==> src/rtl/mcu_key_scanner.sv <==
// -----------------------------------------------------------------------------
// mcu_key_scanner
//   Autonomous key-matrix scanner and debouncer in front of the mcu core.
//   It drives one matrix column low at a time, senses the rows, and debounces
//   the complete matrix snapshot. When a key is newly pressed, the key code is
//   latched onto the core's port A input nibble. The status goes to port B.
//   Service is requested on the active-low _INT pin.
//
// Parameters
//   NCOLS        number of matrix columns (1..4)
//   DWELL        clk cycles each column is driven (>= 4)
//   DEBOUNCE     identical consecutive full scans needed to accept a change (1..15)
//   REPEAT_SCANS scans between auto-repeat events (only with KEY_REPEAT_EN)
//
// Ports
//   clk       system clock (shared with the mcu core)
//   reset     synchronous, active-high reset
//   row_n     raw row sense lines, active low, asynchronous to clk
//   col_n     column drive, active low, one-hot-low while scanning
//   int_ack   firmware acknowledge (a port E bit), sampled every clk
//   key_code  {col[1:0], row[1:0]} of the latched key (to prtAI)
//   key_stat  {pressed, multi, overrun, valid} (to prtBI)
//   _INT      interrupt request to the core, active low
//
// Optional feature
//   Define KEY_REPEAT_EN to generate the auto-repeat counter. If it is not
//   defined, a held key produces exactly one event.
//
// Service handshake
//   A press event sets valid and drives _INT low. If valid is still set when
//   the next press event arrives, the new key is dropped and overrun is set.
//   When int_ack is high in any cycle, valid and overrun clear and _INT
//   returns high on the next edge. If a press event lands in the same cycle
//   as int_ack, the press wins: the new code is latched, valid stays set,
//   overrun clears, and _INT stays low. _INT is always the registered ~valid.
// -----------------------------------------------------------------------------
module mcu_key_scanner #(
  parameter int NCOLS        = 4,
  parameter int DWELL        = 64,
  parameter int DEBOUNCE     = 3,
  parameter int REPEAT_SCANS = 32
) (
  input  logic             clk,
  input  logic             reset,
  input  logic [3:0]       row_n,
  output logic [NCOLS-1:0] col_n,
  input  logic             int_ack,
  output logic [3:0]       key_code,
  output logic [3:0]       key_stat,
  output logic             _INT
);

  localparam int         NB        = NCOLS * 4;
  localparam int         DW        = $clog2(DWELL);
  localparam logic [1:0] LAST_COL  = 2'(NCOLS - 1);
  localparam logic [DW-1:0] LAST_DWELL = DW'(DWELL - 1);

  if (NCOLS < 1 || NCOLS > 4 || DWELL < 4 || DEBOUNCE < 1 || DEBOUNCE > 15 ||
      REPEAT_SCANS < 1) begin : g_bad_params
    $error("mcu_key_scanner: illegal parameter value");
  end

  // Scan FSM: ST_SCAN walks the columns, ST_EVAL is the one-cycle debounce slot.
  typedef enum logic {
    ST_SCAN = 1'b0,
    ST_EVAL = 1'b1
  } state_t;

  state_t        state, state_next;
  logic [1:0]    col_idx, col_idx_next;
  logic [DW-1:0] dwell_cnt, dwell_next;
  logic          sample;

  // Row synchronizer. It resets to all-ones, so no key is seen as closed.
  logic [3:0]    row_meta, row_sync;
  logic [3:0]    rows;

  // Matrix images, bit index = col*4 + row, 1 = key closed.
  logic [NB-1:0] snapshot, prev_snap, debounced;
  logic [3:0]    match_cnt, match_next;

  logic          pressed_q, multi_q, overrun_q, valid_q, int_n_q;
  logic [3:0]    code_q;

  logic          accept, press_evt, repeat_evt, any_evt, multi_new;
  logic [3:0]    first_idx, evt_code, code_next;
  logic          valid_next, overrun_next;

  assign rows = ~row_sync;

  // ---------------------------------------------------------------------------
  // Scan FSM, next state
  // ---------------------------------------------------------------------------
  always_comb begin
    state_next   = state;
    col_idx_next = col_idx;
    dwell_next   = dwell_cnt;
    sample       = 1'b0;
    case (state)
      ST_SCAN: begin
        if (dwell_cnt == LAST_DWELL) begin
          sample     = 1'b1;
          dwell_next = '0;
          if (col_idx == LAST_COL) begin
            state_next = ST_EVAL;
          end else begin
            col_idx_next = col_idx + 2'd1;
          end
        end else begin
          dwell_next = dwell_cnt + DW'(1);
        end
      end
      ST_EVAL: begin
        state_next   = ST_SCAN;
        col_idx_next = 2'd0;
        dwell_next   = '0;
      end
      default: begin
        state_next   = ST_SCAN;
        col_idx_next = 2'd0;
        dwell_next   = '0;
      end
    endcase
  end

  // Column drive comes straight from the scan position. Reset overrides it,
  // so all columns stay high while reset is held. Column 0 is driven in the
  // very first cycle after release.
  always_comb begin
    col_n = '1;
    if (!reset && state == ST_SCAN) begin
      col_n = ~(NCOLS'(1) << col_idx);
    end
  end

  // ---------------------------------------------------------------------------
  // Debounce and event decode (only meaningful in ST_EVAL)
  // ---------------------------------------------------------------------------
`ifdef KEY_REPEAT_EN
  localparam int RW = $clog2(REPEAT_SCANS + 1);
  logic [RW-1:0] rep_cnt;
  logic [3:0]    deb_idx;
  logic          deb_single;
  logic          rep_hit;
`endif

  always_comb begin
    if (snapshot == prev_snap) begin
      match_next = (match_cnt == 4'd15) ? 4'd15 : match_cnt + 4'd1;
    end else begin
      match_next = 4'd1;
    end

    // Lowest set bit is the lowest column, then the lowest row.
    first_idx = 4'd0;
    for (int i = NB - 1; i >= 0; i--) begin
      if (snapshot[i]) first_idx = 4'(i);
    end
    multi_new = |(snapshot & (snapshot - NB'(1)));

    accept    = (state == ST_EVAL) && (match_next == 4'(DEBOUNCE)) &&
                (snapshot != debounced);
    press_evt = accept && (debounced == '0);

    repeat_evt = 1'b0;
`ifdef KEY_REPEAT_EN
    deb_idx = 4'd0;
    for (int i = NB - 1; i >= 0; i--) begin
      if (debounced[i]) deb_idx = 4'(i);
    end
    deb_single = (debounced != '0) && !(|(debounced & (debounced - NB'(1))));
    rep_hit    = deb_single && (deb_idx == code_q);
    repeat_evt = (state == ST_EVAL) && !accept && rep_hit &&
                 (rep_cnt == RW'(REPEAT_SCANS - 1));
`endif

    any_evt  = press_evt || repeat_evt;
    evt_code = press_evt ? first_idx : code_q;

    valid_next   = valid_q;
    overrun_next = overrun_q;
    code_next    = code_q;
    if (int_ack) begin
      valid_next   = 1'b0;
      overrun_next = 1'b0;
    end
    if (any_evt) begin
      // A press is dropped only when the previous one is still unserviced.
      if (valid_q && !int_ack) begin
        overrun_next = 1'b1;
      end else begin
        code_next    = evt_code;
        valid_next   = 1'b1;
        overrun_next = 1'b0;
      end
    end
  end

  // ---------------------------------------------------------------------------
  // State registers
  // ---------------------------------------------------------------------------
  always_ff @(posedge clk) begin
    if (reset) begin
      state     <= ST_SCAN;
      col_idx   <= 2'd0;
      dwell_cnt <= '0;
      row_meta  <= 4'hF;
      row_sync  <= 4'hF;
      snapshot  <= '0;
      prev_snap <= '0;
      debounced <= '0;
      match_cnt <= 4'd0;
      pressed_q <= 1'b0;
      multi_q   <= 1'b0;
      overrun_q <= 1'b0;
      valid_q   <= 1'b0;
      code_q    <= 4'd0;
      int_n_q   <= 1'b1;
    end else begin
      state     <= state_next;
      col_idx   <= col_idx_next;
      dwell_cnt <= dwell_next;
      row_meta  <= row_n;
      row_sync  <= row_meta;

      if (sample) begin
        for (int c = 0; c < NCOLS; c++) begin
          if (col_idx == 2'(c)) snapshot[c*4 +: 4] <= rows;
        end
      end

      if (state == ST_EVAL) begin
        prev_snap <= snapshot;
        match_cnt <= match_next;
      end

      if (accept) begin
        debounced <= snapshot;
        pressed_q <= (snapshot != '0);
        multi_q   <= multi_new;
      end

      valid_q   <= valid_next;
      overrun_q <= overrun_next;
      code_q    <= code_next;
      int_n_q   <= ~valid_next;
    end
  end

`ifdef KEY_REPEAT_EN
  // Counts scans while the single held key is the latched one. Any accepted
  // matrix change restarts the count.
  always_ff @(posedge clk) begin
    if (reset) begin
      rep_cnt <= '0;
    end else if (state == ST_EVAL) begin
      if (accept || !rep_hit || repeat_evt) begin
        rep_cnt <= '0;
      end else begin
        rep_cnt <= rep_cnt + RW'(1);
      end
    end
  end
`endif

  assign key_code = code_q;
  assign key_stat = {pressed_q, multi_q, overrun_q, valid_q};
  assign _INT     = int_n_q;

endmodule

==> config.mk <==
export PLATFORM = ihp-sg13g2
export DESIGN_NAME = mcu_key_scanner
export DESIGN_NICKNAME = d
export VERILOG_FILES = /design/src/rtl/mcu_key_scanner.sv
export SDC_FILE = /design/constraint.sdc
export NUM_CORES = 1
export LEC_CHECK = 0
export ABC_AREA = 0
export BUFFER_PORTS_ARGS = -buffer_cell sg13g2_buf_4
export CORE_AREA = 25 25 174 177
export CTS_BUF_LIST = sg13g2_buf_16
export CTS_CLUSTER_SIZE = 6
export DETAILED_ROUTE_END_ITERATION = 7
export DIE_AREA = 0 0 199 202
export SKIP_CTS_REPAIR_TIMING = 1
export SYNTH_ARGS = -nofsm -noshare
export SYNTH_HDL_FRONTEND = slang
export SYNTH_SLANG_ARGS = --single-unit
==> constraint.sdc <==
create_clock -name clk -period 2.5 [get_ports clk]
set_clock_uncertainty 0.2 [all_clocks]
set_input_delay 0.625 -clock clk [delete_from_list [all_inputs] [get_ports clk]]
set_output_delay 0.625 -clock clk [all_outputs]
set_load 0.05 [all_outputs]
==> results of run 1 <==
[per-layer routing]
layer,vias to the layer above,part of all wire
Metal5,-,0
Metal2,1390,0.55
Metal4,0,0.032
Metal3,84,0.42
Metal1,1729,-
[cell families (layout without fill, tap and decap cells)]
| group | Yosys count | count (layout) | synth area share |
|---|---|---|---|
| XOR/XNOR | 37 | 37 | 0.07097 |
| AND/OR/NAND/NOR | 208 | 208 | 0.2443 |
| flip-flops | 78 | 78 | 0.5049 |
| other | 1 | 78 | 0.0009590 |
| AO/OA/AOI/OAI | 67 | 67 | 0.08510 |
| buffers and inverters | 56 | 93 | 0.06497 |
| multiplexers | 12 | 12 | 0.02877 |
[cell type report]
cell class / count / area, um^2
Fill cell: 1356 / 12790
Sequential cell: 78 / 3821
Multi-Input combinational cell: 324 / 3248
Clock buffer: 17 / 771.1
Timing Repair Buffer: 66 / 616.9
Tie cell: 78 / 566.1
Inverter: 8 / 43.55
Clock inverter: 2 / 10.89
[power by group through the flow]
| stage | Sequential (W) | Clock, W | Combinational (W) |
|---|---|---|---|
| CTS | 0.00169 | 0.00141 | 0.0000443 |
| global route | 0.00169 | 0.00146 | 0.0000526 |
| finish | 0.00169 | 0.00139 | 0.0000455 |
| detailed placement | 0.00170 | 0 | 0.0000442 |
| global placement | 0.00170 | 0 | 0.0000441 |
| floorplan | 0.00170 | 0 | 0.0000305 |
[worst reg2reg max path: cells and delay by family (launching register included)]
| family | cells | stage delay [ns] |
|---|---|---|
| AND/OR/NAND/NOR | 4 | 0.98 |
| buffers and inverters | 2 | 0.39 |
| flip-flops | 1 | 0.21 |
| XOR/XNOR | 1 | 0.11 |
| AO/OA/AOI/OAI | 1 | 0.06 |
[how the worst min path moves through the flow]
stage,depth (start not counted),startpoint,endpoint,slack [ns]
3_3_place_gp,1,row_meta[3],row_sync[3],0.07
3_5_place_dp,1,row_meta[3],row_sync[3],0.07
5_1_grt,1,row_meta[3],row_sync[3],0.09
6_report,1,row_meta[3],row_sync[3],0.08
4_1_cts,1,row_meta[3],row_sync[3],0.08
2_1_floorplan,1,row_meta[0],row_sync[0],0.07
[flip-flops by register name, indices dropped and copies added, names as in the netlist]
signal / flops
debounced: 16
prev_snap: 16
snapshot: 16
dwell_cnt: 6
key_code: 4
match_cnt: 4
row_meta: 4
row_sync: 4
col_idx: 2
_INT: 1
multi_q: 1
overrun_q: 1
pressed_q: 1
state: 1
valid_q: 1
[placed cells by master (no fill, tap or decap), types with 4 or more instances in the layout]
cell	instances
sg13g2_o21ai_1	9
sg13g2_dfrbpq_1	78
sg13g2_nand4_1	7
sg13g2_nor2_1	33
sg13g2_nor3_1	16
sg13g2_inv_1	10
sg13g2_xor2_1	19
sg13g2_buf_4	19
sg13g2_nor4_1	12
sg13g2_a21o_1	4
sg13g2_mux2_1	12
sg13g2_buf_1	47
sg13g2_nor2b_1	14
sg13g2_a21oi_1	48
sg13g2_nand2b_1	36
sg13g2_buf_16	17
sg13g2_nand3_1	10
sg13g2_tiehi	78
sg13g2_nand2_1	45
sg13g2_xnor2_1	18
sg13g2_or2_1	22
[per-stage QoR]
| stage | worst slack, ns | power [W] | area [um^2] | hold WS [ns] | utilization |
|---|---|---|---|---|---|
| after CTS | 0.4867 | 0.003145 | 9077 | 0.07944 | 0.4152 |
| after global placement | 0.5520 | 0.001749 | 8295 | 0.06929 | 0.3794 |
| after global routing | 0.2889 | 0.003207 | 9077 | 0.08985 | 0.4152 |
| after detailed placement | 0.4773 | 0.001749 | 8295 | 0.07058 | 0.3794 |
| final | 0.4212 | 0.003123 | 9077 | 0.07736 | 0.4152 |
| after floorplan | 0.3591 | 0.001734 | 8127 | 0.06648 | - |
==> out/metrics.json, run 1 <==
{
  "cells_and_area": {
    "antenna_cells_inserted": 0,
    "fin_nets": 580,
    "layout-area-overhead-vs-synth_pct": 19.95,
    "stdcell_count": 573,
    "post_route_cells_drive_above_1_share": 0.06806
  },
  "detailed_routing": {
    "detail_route.wirelength.metal2_um": 7278,
    "drtAntennaViolNets": 0,
    "metal4_wirelength_um": 424,
    "drcViolationCount": 0,
    "wl_per_cell_um": 23.17,
    "detailedRoute.firstPassIterationCount": 4,
    "routed-via-count": 3203,
    "wl_um": 13280,
    "wl_metal3_um": 5574,
    "vias_per_cell": 5.590,
    "drt_first_iter_violations": 189
  },
  "die": {
    "horizontal_die_dimension_um": 199,
    "ios": 20,
    "dieHeight_um": 202,
    "initial_core_util": 0.3461,
    "placementRows": 39,
    "tap_cells": 0,
    "core-area_mm2": 0.02187,
    "dieArea_mm2": 0.04020
  },
  "sta": {
    "grt_setup_unrepaired": "false",
    "timing.fmax_ghz": 0.4810,
    "worst_slew_pin_slew_ns": 0.4074,
    "timing.max_slew.rel_slack": 0.8375,
    "number_of_max_fanout_violations_in_the_final_report": 1,
    "finalSetupViolCount": 0,
    "timing.final.crit_share": 0.8315,
    "setup_tns_ns": 0,
    "maxSlewViolCount": 0,
    "layout_min_cycle_time_ns": 2.079,
    "report.final.hold_viol_count": 0
  },
  "setup_path": {
    "r2r-end": "debounced[13]",
    "critPathArrivalTime_ns": 1.97,
    "path_class": "flop to flop",
    "crit_end": "debounced[13]",
    "rr_startpoint": "snapshot[3]",
    "timing.critical_path.buf_inv": 2,
    "reg2reg_depth": 8,
    "critical-path-max-stage-delay_ns": 0.36,
    "critical-path-slowest-cell": "sg13g2_nand4_1",
    "critical_path.startpoint_type": "flop",
    "worst-endpoint-required_ns": 2.39,
    "crit_cells": 8,
    "critical_path.startpoint": "snapshot[3]",
    "cp_top_family": "simple AND/OR/NAND/NOR gates",
    "cp_common_cell": "sg13g2_buf_1",
    "reg2reg_setup_slack_ns": 0.42,
    "critical_path_capture_point_type": "flop",
    "timing.critical_path.cells": "xor2_1, nor4_1, nand4_1, nor3_2, buf_1, buf_1, nand2b_1, a21oi_1",
    "critPathMaxFanout": 8
  },
  "clocking": {
    "cts_made_buffers": 17,
    "clk_pin_slew_ns": 0.02,
    "ctsHtreeMaxLevel": 4,
    "insertion_delay_ns": 0.22,
    "tritoncts": "built",
    "root_buffer_master": "sg13g2_buf_16",
    "cts.sink_count": 78,
    "clock_path_buffers": 2
  },
  "placement": {
    "place.port_buffers": 19,
    "post-dp-hpwl_um": 10270,
    "placed_cells_incl_taps": 554,
    "routabilityCongestion": 0.4854
  },
  "power_and_ir_drop": {
    "netSwitchingPower_w": 0.0004397,
    "power_report.internal_total_w": 0.002683,
    "power.sequential.fraction": 0.542,
    "p_per_area_mw_per_mm2": 344.1,
    "power.leakage_nw": 843.2,
    "sw_frac_of_total": 0.1408,
    "maximum_vdd_drop_uv": 12240,
    "comb_power_share": 0.015,
    "power.clock.fraction": 0.444
  },
  "synthesis": {
    "synth_area_leader_cell": "sg13g2_dfrbpq_1",
    "synth_top_cells_by_count": "78 x sg13g2_dfrbpq_1, 48 x sg13g2_a21oi_1, 45 x sg13g2_nand2_1, 36 x sg13g2_nand2b_1, 33 x sg13g2_nor2_1",
    "area_share_of_the_largest_cell_type_after_synthesis": 0.5049,
    "synthMostInstantiatedCell": "sg13g2_dfrbpq_1",
    "number_of_warnings_issued_by_yosys": 1,
    "synth_flop_cell": "sg13g2_dfrbpq_1",
    "syn_area_per_cell_um2": 16.49,
    "post_synth_design_cell_area_mm2": 0.007568,
    "yosys.cell_types.count": 31,
    "synth-seq-area-share": 0.5049,
    "synthTopCellsByArea": "sg13g2_dfrbpq_1 50%, sg13g2_a21oi_1 5.8%, sg13g2_nand2_1 4.3%, sg13g2_nand2b_1 4.3%, sg13g2_xor2_1 3.6%",
    "synth-seq-cells": 78,
    "syn-instance-count": 459
  },
  "run_status": {
    "violated_checks": "max-fanout violations",
    "result_of_the_run": "complete, but fails checks"
  },
  "global_routing": {
    "grtUsageTotal": 0.04641,
    "groute.layer.metal3.usage": 0.07163,
    "global_route.peak_usage_layer": "Metal2",
    "grt-ovfl-total": 0,
    "grt_antenna_before_repair": 0,
    "metal4_usage": 0,
    "global_route_wire_length_before_repair_um": 21450,
    "grt_pass1_vias": 3339,
    "maximum_number_of_pins_on_one_net_before_global_route_repair": 17,
    "gr-usage-metal2": 0.1185
  },
  "run": {
    "max_cap_viol_count": 0
  },
  "hold_path": {
    "hold_path_class": "flop to flop"
  }
}
Power figures use the tool's default switching activity.
==> run 2: changes to the inputs <==
==> constraint.sdc (replaced) <==
create_clock -name clk -period 1.7 [get_ports clk]
set_clock_uncertainty 0.2 [all_clocks]
set_input_delay 0.425 -clock clk [delete_from_list [all_inputs] [get_ports clk]]
set_output_delay 0.425 -clock clk [all_outputs]
set_load 0.05 [all_outputs]
==> run 2 against run 1 <==
Effect of this change:
- the run ends with max-fanout violations, negative setup slack unresolved
- sequential power rose by 47%
- maximum frequency up 22%
- via count rose by 3.0%
- clock power rose by 46%
- core utilization rose by 1.4 points
- first-iteration DRC count rose by 11%
- critical path depth increased by 2
- sequential share of layout area fell by 1.3 points
- setup slack worse by 0.43 ns
- global-route usage is essentially flat
- non-clock buffer count increased by 25
- hold slack improved by 0.0015 ns
- highest routed layer unchanged
==> out/metrics.json, run 2 (synthesis gave the netlist of run 1 again) <==
{
  "power_and_ir_drop": {
    "power_report.internal_total": {"value": 0.003946, "unit": "W", "change": "+47%"},
    "power.clock.fraction": {"value": 0.443, "change": "about the same"},
    "p_per_area": {"value": 489.3, "unit": "mW/mm^2", "change": "+42%"},
    "netSwitchingPower": {"value": 0.0006427, "unit": "W", "change": "+46%"},
    "maximum_vdd_drop": {"value": 5099, "unit": "uV", "change": "-58%"},
    "sw_frac_of_total": {"value": 0.1400, "change": "-0.0007611"},
    "comb_power_share": {"value": 0.015, "change": "about the same"},
    "power.leakage": {"value": 832.9, "unit": "nW", "change": "-1.2%"},
    "power.sequential.fraction": {"value": 0.542, "change": "about the same"}
  },
  "placement": {
    "place.port_buffers": {"value": 19, "change": "unchanged"},
    "routabilityCongestion": {"value": 0.4779, "change": "-1.5%"},
    "post-dp-hpwl": {"value": 10590, "unit": "um", "change": "+3.0%"}
  },
  "global_routing": {
    "grt-ovfl-total": {"value": 0, "change": "unchanged"},
    "grt_antenna_before_repair": {"value": 0, "change": "unchanged"},
    "grtUsageTotal": {"value": 0.04663, "change": "+0.0002167"},
    "grt_pass1_vias": {"value": 3342, "change": "+0.090%"},
    "global_route_wire_length_before_repair": {"value": 21520, "unit": "um", "change": "+0.34%"},
    "maximum_number_of_pins_on_one_net_before_global_route_repair": {"value": 17, "change": "unchanged"}
  },
  "setup_path": {
    "reg2reg_setup_slack": {"value": -0.007, "unit": "ns", "change": "-0.43 ns"},
    "cp_common_cell": "sg13g2_buf_2",
    "critical_path.startpoint_type": "flop",
    "rr_startpoint": "prev_snap[9]",
    "timing.critical_path.cells": "xor2_1, nor4_2, buf_2, nand4_1, buf_2, nor3_2, buf_2, buf_1, a21o_1, a21oi_1",
    "critical-path-slowest-cell": "sg13g2_nor4_2",
    "critical-path-max-stage-delay": {"value": 0.19, "unit": "ns", "change": "-0.17 ns"},
    "worst-endpoint-required": {"value": 1.59, "unit": "ns", "change": "-0.80 ns"},
    "path_class": "flop to flop",
    "critical_path_capture_point_type": "flop",
    "reg2reg_depth": {"value": 10, "change": "+2"},
    "critPathArrivalTime": {"value": 1.60, "unit": "ns", "change": "-0.37 ns"},
    "r2r-end": "overrun_q",
    "critPathMaxFanout": {"value": 5, "change": "-3"}
  },
  "sta": {
    "timing.fmax": {"value": 0.5860, "unit": "GHz", "change": "+22%"},
    "worst_slew_pin_slew": {"value": 0.3192, "unit": "ns", "change": "-0.08817 ns"},
    "layout_min_cycle_time": {"value": 1.707, "unit": "ns", "change": "-0.3723 ns"},
    "grt_setup_unrepaired": "true",
    "report.final.hold_viol_count": {"value": 0, "change": "unchanged"},
    "timing.final.crit_share": {"value": 1.004, "change": "+0.1723"},
    "number_of_max_fanout_violations_in_the_final_report": {"value": 1, "change": "unchanged"},
    "timing.max_slew.rel_slack": {"value": 0.8727, "change": "+0.03516"},
    "finalSetupViolCount": {"value": 1, "change": "+1"},
    "maxSlewViolCount": {"value": 0, "change": "unchanged"},
    "final_critical_path_setup_slack": {"value": -0.006502, "unit": "ns", "change": "-0.4277 ns"},
    "setup_tns": {"value": -0.006502, "unit": "ns", "change": "-0.006502 ns"}
  },
  "cells_and_area": {
    "most_common_cell_after_layout_fill_and_taps_aside": "sg13g2_tiehi",
    "antenna_cells_inserted": {"value": 0, "change": "unchanged"},
    "post_route_cells_drive_above_1_share": {"value": 0.1020, "change": "+0.03394"},
    "fin_nets": {"value": 605, "change": "+4.3%"},
    "post-route-util": {"value": 0.4290, "change": "+0.01386"},
    "largest_registers": "debounced x16, prev_snap x16, snapshot x16",
    "most_used_cells_in_the_layout_excluding_fill_and_tap_cells": "78 x sg13g2_tiehi, 77 x sg13g2_dfrbpq_1, 58 x sg13g2_buf_1",
    "layout-area-overhead-vs-synth_pct": 23.95
  },
  "detailed_routing": {
    "wl": {"value": 13560, "unit": "um", "change": "+2.1%"},
    "wl_per_cell": {"value": 22.67, "unit": "um", "change": "-2.2%"},
    "routed-via-count": {"value": 3300, "change": "+3.0%"},
    "detailedRoute.firstPassIterationCount": {"value": 4, "change": "unchanged"},
    "drcViolationCount": {"value": 0, "change": "unchanged"},
    "drtAntennaViolNets": {"value": 0, "change": "unchanged"},
    "vias_per_cell": {"value": 5.518, "change": "-1.3%"},
    "drt_first_iter_violations": {"value": 210, "change": "+11%"}
  },
  "run_status": {
    "violated_checks": "max-fanout violations, negative setup slack",
    "result_of_the_run": "complete, but fails checks"
  },
  "clocking": {
    "cts_made_buffers": {"value": 17, "change": "unchanged"},
    "clk_pin_slew": {"value": 0.02, "unit": "ns", "change": "about the same"},
    "tritoncts": "built",
    "root_buffer_master": "sg13g2_buf_16",
    "ctsHtreeMaxLevel": {"value": 4, "change": "unchanged"},
    "clock_path_buffers": {"value": 2, "change": "unchanged"},
    "cts.sink_count": {"value": 78, "change": "unchanged"},
    "insertion_delay": {"value": 0.21, "unit": "ns", "change": "about the same"}
  },
  "hold_path": {
    "hold_path.startpoint": "row_meta[2]",
    "holdPathEnd": "row_sync[2]",
    "min_path_cells": {"value": 1, "change": "unchanged"},
    "hold_path_class": "flop to flop"
  },
  "die": {
    "placementRows": {"value": 39, "change": "unchanged"},
    "initial_core_util": {"value": 0.3461, "change": "unchanged"},
    "dieArea": {"value": 0.04020, "unit": "mm^2", "change": "unchanged"},
    "horizontal_die_dimension": {"value": 199, "unit": "um", "change": "unchanged"},
    "dieHeight": {"value": 202, "unit": "um", "change": "unchanged"},
    "core-area": {"value": 0.02187, "unit": "mm^2", "change": "unchanged"},
    "ios": {"value": 20, "change": "unchanged"},
    "tap_cells": {"value": 0, "change": "unchanged"}
  },
  "run": {
    "max_cap_viol_count": {"value": 0, "change": "unchanged"}
  }
}
## run 2: cell types whose count changed in the layout (fill, tap and decap cells not counted), sizes merged
cell  previous run  this run
buf             83       108
## run 2: worst max path at each step
stage | startpoint | cells after the start | end | slack, ns
after floorplan | reset | 5 | col_n[0] | 0.01
after detailed placement | prev_snap[15] | 10 | debounced[13] | -0.06
after global routing | prev_snap[12] | 10 | overrun_q | -0.10
after global placement | prev_snap[12] | 9 | key_code[2] | -0.008
after CTS | prev_snap[15] | 10 | debounced[13] | -0.09
final | prev_snap[9] | 10 | overrun_q | -0.007
## run 2: final cells by class
class / count / area (um^2)
fillers: 1325 / 12480
flip-flops and latches: 78 / 3823
multi-input cells: 324 / 3293
repair buffers: 91 / 872.7
clock buffers: 17 / 771.1
tie cells: 78 / 566.1
inverters: 8 / 43.55
clock inverters: 2 / 10.89
## run 2: critical path, delay by kind of cell (launching register included)
family | cells | cell delay (ns)
flip-flops | 1 | 0.18
AO/OA/AOI/OAI | 2 | 0.16
buffers and inverters | 4 | 0.50
AND/OR/NAND/NOR | 3 | 0.45
XOR/XNOR | 1 | 0.11
## run 2: per-stage QoR
stage	worst slack, ns	hold WS, ns	cells	cell area [um^2]	power, W
2_1_floorplan	0.01226	0.06648	536	8147	0.002553
3_3_place_gp	-0.008223	0.06872	575	8486	0.002573
5_1_grt	-0.1039	0.1008	598	9380	0.004711
6_report	-0.006502	0.07888	598	9380	0.004590
4_1_cts	-0.09046	0.08113	594	9268	0.004624
3_5_place_dp	-0.06487	0.07192	575	8486	0.002574
## run 2: per-layer routing
layer   global-route usage  vias up  wire length [um]
Metal1                   -     1787                 -
Metal2              0.1143     1430              7024
Metal3             0.07482       83              5922
Metal4            0.001188        0               608
Metal5                   0        -                 0
## run 2: power by group through the flow
stage	registers [W]	logic (W)	clock network, W
2_1_floorplan	0.00251	0.0000475	0
3_3_place_gp	0.00251	0.0000659	0
3_5_place_dp	0.00251	0.0000664	0
4_1_cts	0.00249	0.0000666	0.00207
5_1_grt	0.00249	0.0000786	0.00214
6_report	0.00249	0.0000693	0.00203
==> run 3: changes to the inputs <==
--- a/config.mk
+++ b/config.mk
@@ -7,11 +7,14 @@
 export LEC_CHECK = 0
 export ABC_AREA = 0
 export BUFFER_PORTS_ARGS = -buffer_cell sg13g2_buf_4
+export CELL_PAD_IN_SITES_DETAIL_PLACEMENT = 0
+export CELL_PAD_IN_SITES_GLOBAL_PLACEMENT = 2
 export CORE_AREA = 25 25 174 177
 export CTS_BUF_LIST = sg13g2_buf_16
 export CTS_CLUSTER_SIZE = 6
 export DETAILED_ROUTE_END_ITERATION = 7
 export DIE_AREA = 0 0 199 202
+export PLACE_DENSITY_LB_ADDON = 0.1
 export SKIP_CTS_REPAIR_TIMING = 1
 export SYNTH_ARGS = -nofsm -noshare
 export SYNTH_HDL_FRONTEND = slang
==> run 3 against run 2 <==
Effect of this change:
- the run ends with max-fanout violations unresolved
- global-route usage grew 0.53 points
- register-to-register slack better by 0.05 ns
- sequential share of layout area fell by 0.83 points
- critical path type unchanged
==> out/metrics.json, run 3 (synthesis gave the netlist of run 1 again) <==
{
  "run_status": {
    "result_of_the_run": "complete, but fails checks",
    "violated_checks": "max-fanout violations"
  },
  "detailed_routing": {
    "wl_per_cell": {"value": 24.79, "unit": "um", "change": "+9.4%"},
    "wl": {"value": 14800, "unit": "um", "change": "+9.2%"},
    "drtAntennaViolNets": {"value": 0, "change": "unchanged"},
    "vias_per_cell": {"value": 5.439, "change": "-1.4%"},
    "drt_first_iter_violations": {"value": 127, "change": "-40%"},
    "drcViolationCount": {"value": 0, "change": "unchanged"},
    "detailedRoute.firstPassIterationCount": {"value": 4, "change": "unchanged"},
    "routed-via-count": {"value": 3247, "change": "-1.6%"}
  },
  "power_and_ir_drop": {
    "p_per_area": {"value": 481.2, "unit": "mW/mm^2", "change": "-1.7%"},
    "maximum_vdd_drop": {"value": 21300, "unit": "uV", "change": "+320%"},
    "power.leakage": {"value": 820.8, "unit": "nW", "change": "-1.5%"}
  },
  "die": {
    "initial_core_util": {"value": 0.3461, "change": "unchanged"},
    "ios": {"value": 20, "change": "unchanged"},
    "tap_cells": {"value": 0, "change": "unchanged"},
    "placementRows": {"value": 39, "change": "unchanged"},
    "core-area": {"value": 0.02187, "unit": "mm^2", "change": "unchanged"},
    "horizontal_die_dimension": {"value": 199, "unit": "um", "change": "unchanged"},
    "dieArea": {"value": 0.04020, "unit": "mm^2", "change": "unchanged"},
    "dieHeight": {"value": 202, "unit": "um", "change": "unchanged"}
  },
  "placement": {
    "place.port_buffers": {"value": 19, "change": "unchanged"},
    "post-dp-hpwl": {"value": 11300, "unit": "um", "change": "+6.7%"},
    "pre_cts_ws": {"value": -0.02111, "unit": "ns", "change": "+0.04376 ns"},
    "routabilityCongestion": {"value": 0.4778, "change": "about the same"}
  },
  "global_routing": {
    "grt-ovfl-total": {"value": 0, "change": "unchanged"},
    "global_route.peak_usage_layer": "Metal2",
    "grt_pass1_vias": {"value": 3396, "change": "+1.6%"},
    "gr-usage-metal2": {"value": 0.1275, "change": "+0.01317"},
    "grtUsageTotal": {"value": 0.05190, "change": "+0.005272"},
    "grt_antenna_before_repair": {"value": 0, "change": "unchanged"},
    "groute.layer.metal3.usage": {"value": 0.08414, "change": "+0.009320"},
    "global_route_wire_length_before_repair": {"value": 22970, "unit": "um", "change": "+6.7%"},
    "maximum_number_of_pins_on_one_net_before_global_route_repair": {"value": 17, "change": "unchanged"},
    "metal4_usage": {"value": 0, "change": "-0.001188"}
  },
  "cells_and_area": {
    "most_common_cell_after_layout_fill_and_taps_aside": "sg13g2_tiehi",
    "antenna_cells_inserted": {"value": 0, "change": "unchanged"},
    "most_used_cells_in_the_layout_excluding_fill_and_tap_cells": "78 x sg13g2_tiehi, 74 x sg13g2_dfrbpq_1, 47 x sg13g2_buf_1",
    "largest_registers": "debounced x16, prev_snap x16, snapshot x16",
    "fin_nets": {"value": 604, "change": "-0.17%"},
    "layout-area-overhead-vs-synth_pct": 26.71,
    "post_route_cells_drive_above_1_share": {"value": 0.1441, "change": "+0.04205"},
    "register_area": {"value": 0.003828, "unit": "mm^2", "change": "+0.14%"},
    "multi_input_comb_area": {"value": 0.003349, "unit": "mm^2", "change": "+1.7%"},
    "fillers": {"value": 1338, "change": "+0.98%"}
  },
  "setup_path": {
    "critical-path-slowest-cell": "sg13g2_dfrbpq_2",
    "r2r-end": "overrun_q",
    "critPathMaxFanout": {"value": 7, "change": "+2"},
    "critical_path.startpoint_type": "flop",
    "critPathArrivalTime": {"value": 1.55, "unit": "ns", "change": "-0.05 ns"},
    "critical_path_capture_point_type": "flop",
    "path_class": "flop to flop",
    "rr_startpoint": "prev_snap[2]",
    "reg2reg_setup_slack": {"value": 0.05, "unit": "ns", "change": "+0.05 ns"},
    "worst-endpoint-required": {"value": 1.60, "unit": "ns", "change": "about the same"},
    "critical-path-max-stage-delay": {"value": 0.18, "unit": "ns", "change": "about the same"},
    "reg2reg_depth": {"value": 10, "change": "unchanged"},
    "timing.critical_path.cells": "xor2_1, nor4_2, buf_2, nand4_1, buf_2, nor3_2, buf_8, buf_8, a21o_1, a21oi_2"
  },
  "clocking": {
    "clock_path_buffers": {"value": 2, "change": "unchanged"},
    "insertion_delay": {"value": 0.23, "unit": "ns", "change": "+0.02 ns"},
    "root_buffer_master": "sg13g2_buf_16",
    "ctsHtreeMaxLevel": {"value": 4, "change": "unchanged"},
    "clk_pin_slew": {"value": 0.02, "unit": "ns", "change": "about the same"},
    "tritoncts": "built",
    "cts_made_buffers": {"value": 17, "change": "unchanged"},
    "cts.sink_count": {"value": 78, "change": "unchanged"}
  },
  "sta": {
    "worst_slew_pin_slew": {"value": 0.2382, "unit": "ns", "change": "-0.08100 ns"},
    "report.final.hold_viol_count": {"value": 0, "change": "unchanged"},
    "finalSetupViolCount": {"value": 0, "change": "-1"},
    "timing.max_slew.rel_slack": {"value": 0.9050, "change": "+0.03231"},
    "layout_min_cycle_time": {"value": 1.654, "unit": "ns", "change": "-0.05256 ns"},
    "timing.final.crit_share": {"value": 0.9729, "change": "-0.03092"},
    "number_of_max_fanout_violations_in_the_final_report": {"value": 1, "change": "unchanged"},
    "hold_ws": {"value": 0.08000, "unit": "ns", "change": "+0.001115 ns"},
    "maxSlewViolCount": {"value": 0, "change": "unchanged"},
    "grt_setup_unrepaired": "true",
    "final_critical_path_setup_slack": {"value": 0.04605, "unit": "ns", "change": "+0.05256 ns"},
    "timing.fmax": {"value": 0.6046, "unit": "GHz", "change": "+3.2%"}
  },
  "hold_path": {
    "hold_path_class": "flop to flop",
    "min_path_cells": {"value": 1, "change": "unchanged"},
    "holdPathEnd": "row_sync[1]",
    "hold_path.startpoint": "row_meta[1]"
  },
  "run": {
    "max_cap_viol_count": {"value": 0, "change": "unchanged"}
  }
}
==> run 3: changes by cell type in the layout (fill, tap and decap cells not counted), moves of 2 or more <==
cell	previous run	this run
sg13g2_a21oi_2	3	6
sg13g2_dfrbpq_1	77	74
sg13g2_buf_8	3	7
sg13g2_buf_1	58	47
sg13g2_buf_16	17	19
sg13g2_nand2_1	43	35
sg13g2_buf_2	10	13
sg13g2_dfrbpq_2	1	4
sg13g2_a21oi_1	45	42
sg13g2_nand2_2	2	10
==> run 3: how the worst max path moves through the flow <==
stage                       startpoint  slack [ns]       endpoint
after floorplan                  reset        0.01       col_n[0]
after global placement     snapshot[4]       0.008   debounced[8]
after detailed placement   snapshot[4]       -0.02   debounced[8]
after CTS                  snapshot[4]       -0.03   debounced[8]
after global routing      prev_snap[2]       -0.09  debounced[10]
final                     prev_snap[2]        0.05      overrun_q
==> run 3: worst max-delay path, delay by kind of cell (launching register included) <==
kind,cells,cell delay (ns)
AO/OA/AOI/OAI,2,0.15
flip-flops,1,0.18
buffers and inverters,4,0.45
XOR/XNOR,1,0.11
AND/OR/NAND/NOR,3,0.43
==> run 3: layer usage <==
layer,vias to the layer above,wire length [um]
Metal1,1779,-
Metal2,1426,8170
Metal3,42,6385
Metal4,0,244
Metal5,-,0
==> run 3: power breakdown <==
| group | switching (W) | internal (W) |
|---|---|---|
| Sequential | 0.00000597 | 0.00248 |
| Combinational | 0.0000478 | 0.0000213 |
| Clock | 0.000613 | 0.00144 |
==> run 3: area by class of cell <==
cell class	instances	area share
clock buffer	17	0.08042
clock inverter	2	0.001135
inverter	8	0.004541
multi-input combinational	324	0.3493
sequential	78	0.3992
tie	78	0.05904
timing repair buffer	90	0.1063
==> run 3: metrics by stage <==
stage	cell area, um^2	util	TNS (ns)	total power (W)	cells
finish	9589	0.4386	0	0.004614	597
floorplan	8147	-	0	0.002553	536
global route	9589	0.4386	-1.372	0.004748	597
global placement	8533	0.3903	0	0.002574	574
CTS	9315	0.4260	-0.1907	0.004653	593
detailed placement	8533	0.3903	-0.1085	0.002575	574
